<file path="src/rtl/post_proc_unit.sv">
`timescale 1ns/1ps
// post_proc_unit
// Per-lane output post-processor for the systolic-array output path.
// Three pipeline stages per beat:
//   s1: bias add (PSUM_WIDTH+1 bits, cannot overflow)
//   s2: round-half-up requantisation right shift (PSUM_WIDTH+2 bits)
//   s3: activation (none / ReLU / ReLU clamp / leaky >>>3), then
//       saturation to DATA_WIDTH with a clipped-lane count
// Ports:
//   clk, rst                 clock, synchronous active-high reset
//   load_layer_info          latch act_mode/out_shift/clamp_max while idle
//   act_mode, out_shift,     layer configuration
//   clamp_max
//   bias_iv, bias_id         latch per-lane biases while idle
//   in_valid/in_ready/in_data/in_last     input beat handshake
//   out_valid/out_ready/out_data/out_last output beat handshake
//   busy                     any stage holds a beat
//   sat_count                clipped lanes since last config load (sticky max)
module post_proc_unit #(
    parameter int LANES      = 8,
    parameter int DATA_WIDTH = 8,
    parameter int PSUM_WIDTH = 2*DATA_WIDTH + $clog2(LANES),
    parameter int SHIFT_W    = 5,
    parameter int CNT_W      = 16
) (
    input  logic                        clk,
    input  logic                        rst,
    input  logic                        load_layer_info,
    input  logic [1:0]                  act_mode,
    input  logic [SHIFT_W-1:0]          out_shift,
    input  logic [DATA_WIDTH-1:0]       clamp_max,
    input  logic                        bias_iv,
    input  logic [LANES*DATA_WIDTH-1:0] bias_id,
    input  logic                        in_valid,
    output logic                        in_ready,
    input  logic [LANES*PSUM_WIDTH-1:0] in_data,
    input  logic                        in_last,
    output logic                        out_valid,
    input  logic                        out_ready,
    output logic [LANES*DATA_WIDTH-1:0] out_data,
    output logic                        out_last,
    output logic                        busy,
    output logic [CNT_W-1:0]            sat_count
);
    localparam int S1_W   = PSUM_WIDTH + 1;
    localparam int S2_W   = PSUM_WIDTH + 2;
    localparam int NSAT_W = $clog2(LANES + 1);
    localparam logic signed [S2_W-1:0] SAT_HI = S2_W'((2 ** (DATA_WIDTH - 1)) - 1);
    localparam logic signed [S2_W-1:0] SAT_LO = S2_W'(-(2 ** (DATA_WIDTH - 1)));

    logic [1:0]                   cfg_mode;
    logic [SHIFT_W-1:0]           cfg_shift;
    logic signed [DATA_WIDTH-1:0] cfg_clamp;
    logic signed [DATA_WIDTH-1:0] bias_r [LANES];

    logic s1_valid, s2_valid, s3_valid;
    logic s1_last, s2_last, s3_last;
    logic signed [S1_W-1:0] s1_data [LANES];
    logic signed [S1_W-1:0] s1_next [LANES];
    logic signed [S2_W-1:0] s2_data [LANES];
    logic signed [S2_W-1:0] s2_next [LANES];
    logic [DATA_WIDTH-1:0]  s3_data [LANES];
    logic [DATA_WIDTH-1:0]  s3_next [LANES];
    logic [NSAT_W-1:0]      s3_nsat, nsat_next;
    logic s3_ready, s2_ready;
    logic [CNT_W:0]         sat_sum;

    // A stage can take a new beat when it is empty or its beat moves on.
    assign s3_ready  = !s3_valid || out_ready;
    assign s2_ready  = !s2_valid || s3_ready;
    assign in_ready  = !s1_valid || s2_ready;
    assign busy      = s1_valid | s2_valid | s3_valid;
    assign out_valid = s3_valid;
    assign out_last  = s3_last;

    always_comb begin
        for (int l = 0; l < LANES; l++) begin
            s1_next[l] = S1_W'($signed(in_data[l*PSUM_WIDTH +: PSUM_WIDTH])) + S1_W'(bias_r[l]);
        end
    end

    logic signed [S2_W-1:0] rq_half, rq_sum;
    always_comb begin
        rq_half = '0;
        rq_sum  = '0;
        if (cfg_shift != '0) rq_half = S2_W'(1) << (cfg_shift - SHIFT_W'(1));
        for (int l = 0; l < LANES; l++) begin
            rq_sum     = S2_W'(s1_data[l]) + rq_half;
            s2_next[l] = rq_sum >>> cfg_shift;
        end
    end

    logic signed [S2_W-1:0] act_v, clamp_ext;
    always_comb begin
        act_v     = '0;
        clamp_ext = S2_W'(cfg_clamp);
        nsat_next = '0;
        for (int l = 0; l < LANES; l++) begin
            act_v = s2_data[l];
            case (cfg_mode)
                2'd1: if (act_v < 0) act_v = '0;
                2'd2: begin
                    if (act_v < 0) act_v = '0;
                    if (act_v > clamp_ext) act_v = clamp_ext;
                end
                2'd3: if (act_v < 0) act_v = act_v >>> 3;
                default: ;
            endcase
            if (act_v > SAT_HI) begin
                s3_next[l] = SAT_HI[DATA_WIDTH-1:0];
                nsat_next  = nsat_next + NSAT_W'(1);
            end else if (act_v < SAT_LO) begin
                s3_next[l] = SAT_LO[DATA_WIDTH-1:0];
                nsat_next  = nsat_next + NSAT_W'(1);
            end else begin
                s3_next[l] = act_v[DATA_WIDTH-1:0];
            end
        end
    end

    always_comb begin
        out_data = '0;
        for (int l = 0; l < LANES; l++) out_data[l*DATA_WIDTH +: DATA_WIDTH] = s3_data[l];
    end

    assign sat_sum = {1'b0, sat_count} + (CNT_W+1)'(s3_nsat);

    always_ff @(posedge clk) begin
        if (rst) begin
            cfg_mode  <= '0;
            cfg_shift <= '0;
            cfg_clamp <= '0;
            sat_count <= '0;
            s1_valid  <= 1'b0;
            s2_valid  <= 1'b0;
            s3_valid  <= 1'b0;
            s1_last   <= 1'b0;
            s2_last   <= 1'b0;
            s3_last   <= 1'b0;
            s3_nsat   <= '0;
            for (int l = 0; l < LANES; l++) begin
                bias_r[l]  <= '0;
                s1_data[l] <= '0;
                s2_data[l] <= '0;
                s3_data[l] <= '0;
            end
        end else begin
            // Loads are only taken while idle, so they never race an output transfer.
            if (load_layer_info && !busy) begin
                cfg_mode  <= act_mode;
                cfg_shift <= out_shift;
                cfg_clamp <= clamp_max;
                sat_count <= '0;
            end else if (s3_valid && out_ready) begin
                sat_count <= sat_sum[CNT_W] ? '1 : sat_sum[CNT_W-1:0];
            end
            if (bias_iv && !busy) begin
                for (int l = 0; l < LANES; l++) bias_r[l] <= bias_id[l*DATA_WIDTH +: DATA_WIDTH];
            end

            // Data registers only load with a real beat so a stalled output holds steady.
            if (s3_ready) begin
                s3_valid <= s2_valid;
                if (s2_valid) begin
                    s3_data <= s3_next;
                    s3_last <= s2_last;
                    s3_nsat <= nsat_next;
                end
            end
            if (s2_ready) begin
                s2_valid <= s1_valid;
                if (s1_valid) begin
                    s2_data <= s2_next;
                    s2_last <= s1_last;
                end
            end
            if (in_ready) begin
                s1_valid <= in_valid;
                if (in_valid) begin
                    s1_data <= s1_next;
                    s1_last <= in_last;
                end
            end
        end
    end
endmodule
</file>
<file path="config.mk">
export PLATFORM = asap7
export DESIGN_NAME = post_proc_unit
export DESIGN_NICKNAME = d
export VERILOG_FILES = /design/src/rtl/post_proc_unit.sv
export SDC_FILE = /design/constraint.sdc
export NUM_CORES = 2
export LEC_CHECK = 0
export BUFFER_PORTS_ARGS = -buffer_cell BUFx2_ASAP7_75t_R
export CAP_MARGIN = 20
export CORE_MARGIN = 1.5
export CORE_UTILIZATION = 45
export CORNER = WC
export CTS_CLUSTER_DIAMETER = 15
export DETAILED_ROUTE_END_ITERATION = 10
export GPL_ROUTABILITY_DRIVEN = 0
export SYNTH_ARGS = -nofsm -noshare
export SYNTH_HDL_FRONTEND = slang
export SYNTH_SLANG_ARGS = --single-unit
</file>
<file path="constraint.sdc">
# times in ps, capacitances in fF
create_clock -name clk -period 2200 [get_ports clk]
set_clock_uncertainty 20 [all_clocks]
set_input_delay 220 -clock clk [delete_from_list [all_inputs] [get_ports clk]]
set_output_delay 220 -clock clk [all_outputs]
set_load 0.5 [all_outputs]
</file>
==> results by stage <==
Clocking:
- For the worst-skew pair, the clock arrives at the later sink with an insertion delay of approximately 120 ps.
- The number of setup buffers added after CTS is 0.
- The number of gates given a new drive strength after cts is 0.
- TritonCTS built the clock tree.
- The tree built by TritonCTS fans out to between 400 and 500 sinks.
- Clock tree synthesis selected as its root buffer the cell BUFx16f_ASAP7_75t_R.
- The number of buffers on the longest clock path is 3.
- After clock tree synthesis, the flow added hold-fix buffers numbering 0.
- In this run the number of H-tree levels came out at 2.
- Clock-pin slew was measured on the worst setup and hold paths at 23 ps.
- Buffers inserted during clock tree synthesis total 35.

Floorplan:
- The horizontal extent of the die is roughly 48 um.
- The core region is 2000 um^2.
- The count of standard-cell rows is ~170.
- The die covers about 2300 um^2.
- The initial core utilization is 0.453.
- The chip height is between 40 and 50 um.
- The count of pins on the block boundary is roughly 320.

STA:
- The post-route fraction of the period consumed by the critical path is 0.607.
- The final hold violation count is 0.
- Static timing analysis puts the maximum clock frequency at 0.748 GHz.
- Hold is met by between 50 and 60 ps.
- Setup repair after global routing left no endpoint under its margin.
- The worst-case headroom to the max-slew limit is 0.0483.
- The actual transition at the worst max-transition pin is around 300 ps.
- The number of failing setup endpoints in the final timing report is 0.
- The final-layout setup total negative slack is 0 ps.
- The clock period minus final worst setup slack is 1336 ps.
- The final number of max-transition violations is 0.

Routing:
- After detailed routing, the number of remaining DRC violations is 0.
- After detailed routing, the number of vias per cell comes to between 9 and 10.
- The via count of the routed design is between 70k and 80k.
- The detail-routed net length per standard cell is ~3.7 um.
- The detailed router's first-iteration violation count is 2515.
- The final routed wirelength across all metal layers is between 20000 and 30000 um.
- For this run, the detailed router's first-pass iteration total came to 7.
- The remaining number of nets flagged by the antenna check after routing is 0.

Synth:
- For this run, the leading register cell type out of synthesis is DFFHQNx1_ASAP7_75t_R.
- A synthesized cell averages 0.117 um^2.
- The mapped netlist covers just over 900 um^2.
- In this run, synthesis produced a sequential element count of between 400 and 500.
- The number of nets handed over by synthesis was between 8k and 9k.
- The share of synthesized area occupied by flip-flops and latches is 0.158.
- The number of different library cells in the post-synthesis netlist is slightly below 50.
- The fraction of registers with async set/reset is 0.
- After technology mapping, the gate count stands at 7762.
- For this run, the number of Yosys warnings is 1.

Finish:
- The filler cells instantiated in the layout total 10.3k.
- Of the cells placed in the final design, the portion with a size suffix greater than 1 is 0.381.
- After the flow finishes, the layout carries non-filler instances totaling a little under 8k.
- The library cells used most frequently in the layout, excluding fill and tap cells, are 751 x AO21x1_ASAP7_75t_R, 543 x INVx1_ASAP7_75t_R, 498 x OA211x2_ASAP7_75t_R, 480 x DFFHQNx1_ASAP7_75t_R, 418 x BUFx2_ASAP7_75t_R.
- The net count reported at finish is approximately 7.7k.
- The relative area change from synthesis to final layout is 0.374%.
- The final instance area is 908 um^2.
- Once layout is complete, the utilization of the core stands at 0.455.
- The repair_antennas step left the layout with diodes totalling 0.
- Leaving out fill and tap cells, the most frequent cell in the layout is AO21x1_ASAP7_75t_R.

Hold path:
- Counting instances, the worst hold path has a depth of 1.
- The path with the worst hold slack has its endpoint at sat_count[15]$_SDFFE_PP0P_.
- The class of the worst hold path is register to register.
- The startpoint identified for the worst hold timing path is sat_count[15]$_SDFFE_PP0P_.

GRT:
- The overall global routing resource usage is 0.145.
- The first global-routing pass estimated approximately 41000 um of wire.
- The number of global-route vias before repair is approximately 64k.
- Entering global routing, the biggest net connects between 80 and 90 pins.
- Summed over all layers, the global routing overflow is 0.

Worst setup path:
- The start point of the critical path is cfg_mode[1]$_SDFFE_PP0P_.
- The worst register-to-register path begins at cfg_mode[1]$_SDFFE_PP0P_.
- The critical path data required time is approximately 2300 ps.
- Measured in cells, the most critical reg-to-reg path has a length of 17.
- The critical path is of the register to register type.
- The worst setup slack for register-to-register paths is about 860 ps.
- The biggest fanout along the worst timing path is 39.
- The arrival time of data at the critical path endpoint is approximately 1400 ps.
- The worst setup path is launched from a register.
- The endpoint class of the critical path is a register.
- The worst register-to-register path ends at s3_nsat[2]$_SDFFE_PP0P_.

Placed design:
- Port buffering added ~320 buffers.
- Including well taps, the total number of placed cells is about 7.8k.
- The placed instances occupy a cell area of 888 um^2.
- Detailed placement ended at an HPWL of between 20000 and 25000 um.

Outcome:
- The run finished with clean final reports.

Power:
- The power per unit of standard cell area is 992 nW/um^2.
- For this design the static power due to leakage is between 10000 and 15000 nW.
- VDD sags by at most ~0.00061 V.

Flow run:
- Max-cap violations in this run came to 0.
logic make-up after synthesis:
group / share of synthesized area
fa+ha+maj: 0.0215
xor+xnor: 0.0889
compound gates: 0.398
simple gates: 0.234
buf+inv: 0.0999
flops: 0.158
flip-flops by register name (all words and copies together), names as in the netlist, 2 cells and up:
signal	cells
s2_data	160
bias_r	64
cfg_mode	2
cfg_clamp	8
s1_data	160
out_data	64
sat_count	16
s3_nsat	4
cfg_shift	5
per-stage QoR:
| step | power, mW | setup WS (ps) |
|---|---|---|
| after floorplan | 0.604 | 758 |
| after global placement | 0.659 | 877 |
| after detailed placement | 0.661 | 884 |
| after CTS | 0.896 | 882 |
| after global routing | 0.923 | 821 |
| final | 0.902 | 864 |
synth_stat cells, drive strengths merged (29+ instances only):
cell,n,area (um^2)
MAJ,77,10.1
XNOR2,387,62.1
AO21,752,65.8
NAND3,47,7.54
OR2,145,12.7
OAI21,161,18.8
INV,551,24.2
OA22,133,19.4
OAI22,48,7.00
AO32,99,11.5
NAND2,417,36.6
DFFHQN,489,143
OA21,378,38.6
FA,46,9.39
AO211,32,7.46
OA31,68,14.9
NOR2,229,20.0
OR5,73,8.51
BUF,894,66.3
AO221,176,25.7
AND4,155,15.8
OR3,372,32.5
OR4,169,17.2
XOR2,114,18.3
AND2,325,28.4
OA211,498,58.1
AO22,143,18.8
AOI21,168,19.6
OA222,31,5.42
AOI22,29,4.23
AOI211,71,12.4
AND5,40,4.67
AND3,260,22.7
AO31,51,11.9
NOR3,32,5.13
AOI221,72,14.7
layer usage:
layer,global-route usage,wire length [um]
M7,0,0
M6,0,17
M5,0.0265,858
M4,0.0598,4400
M3,0.264,12800
M2,0.360,11300
critical path: stages (launching register included):
cell	delay [ps]
DFFHQNx3_ASAP7_75t_R	163
INVx3_ASAP7_75t_R	99
BUFx2_ASAP7_75t_R	127
AND3x1_ASAP7_75t_R	61
BUFx2_ASAP7_75t_R	73
AO221x1_ASAP7_75t_R	55
AND4x1_ASAP7_75t_R	46
AND4x1_ASAP7_75t_R	49
AOI21x1_ASAP7_75t_R	34
NOR2x1_ASAP7_75t_R	32
FAx1_ASAP7_75t_R	95
FAx1_ASAP7_75t_R	112
OR2x2_ASAP7_75t_R	53
FAx1_ASAP7_75t_R	114
INVx1_ASAP7_75t_R	44
AOI211x1_ASAP7_75t_R	32
AO221x1_ASAP7_75t_R	56
OA211x2_ASAP7_75t_R	49
worst max path at each step:
stage / end / slack (ps)
5_1_grt: s3_nsat[2]$_SDFFE_PP0P_ / 821
3_3_place_gp: s3_nsat[2]$_SDFFE_PP0P_ / 877
3_5_place_dp: s3_nsat[2]$_SDFFE_PP0P_ / 884
4_1_cts: s3_nsat[2]$_SDFFE_PP0P_ / 882
2_1_floorplan: s2_data[159]$_SDFFE_PP0P_ / 758
6_report: s3_nsat[2]$_SDFFE_PP0P_ / 864
power by group:
group          switching [mW]  internal (mW)
Sequential             0.0297          0.231
Combinational           0.208          0.184
Clock                  0.0883          0.149
Total                   0.326          0.564
area by class of cell:
class | count | area (um^2) | share of cell area
inverters | 551 | 24.4 | 0.0269
repair buffers | 471 | 36.3 | 0.0400
multi-input cells | 5828 | 672 | 0.740
well taps | 413 | 12.0 | 0.0133
clock buffers | 51 | 18.3 | 0.0201
clock inverters | 11 | 2.48 | 0.00273
flip-flops and latches | 489 | 143 | 0.157
No activity file was read; power rests on OpenSTA's default activity.
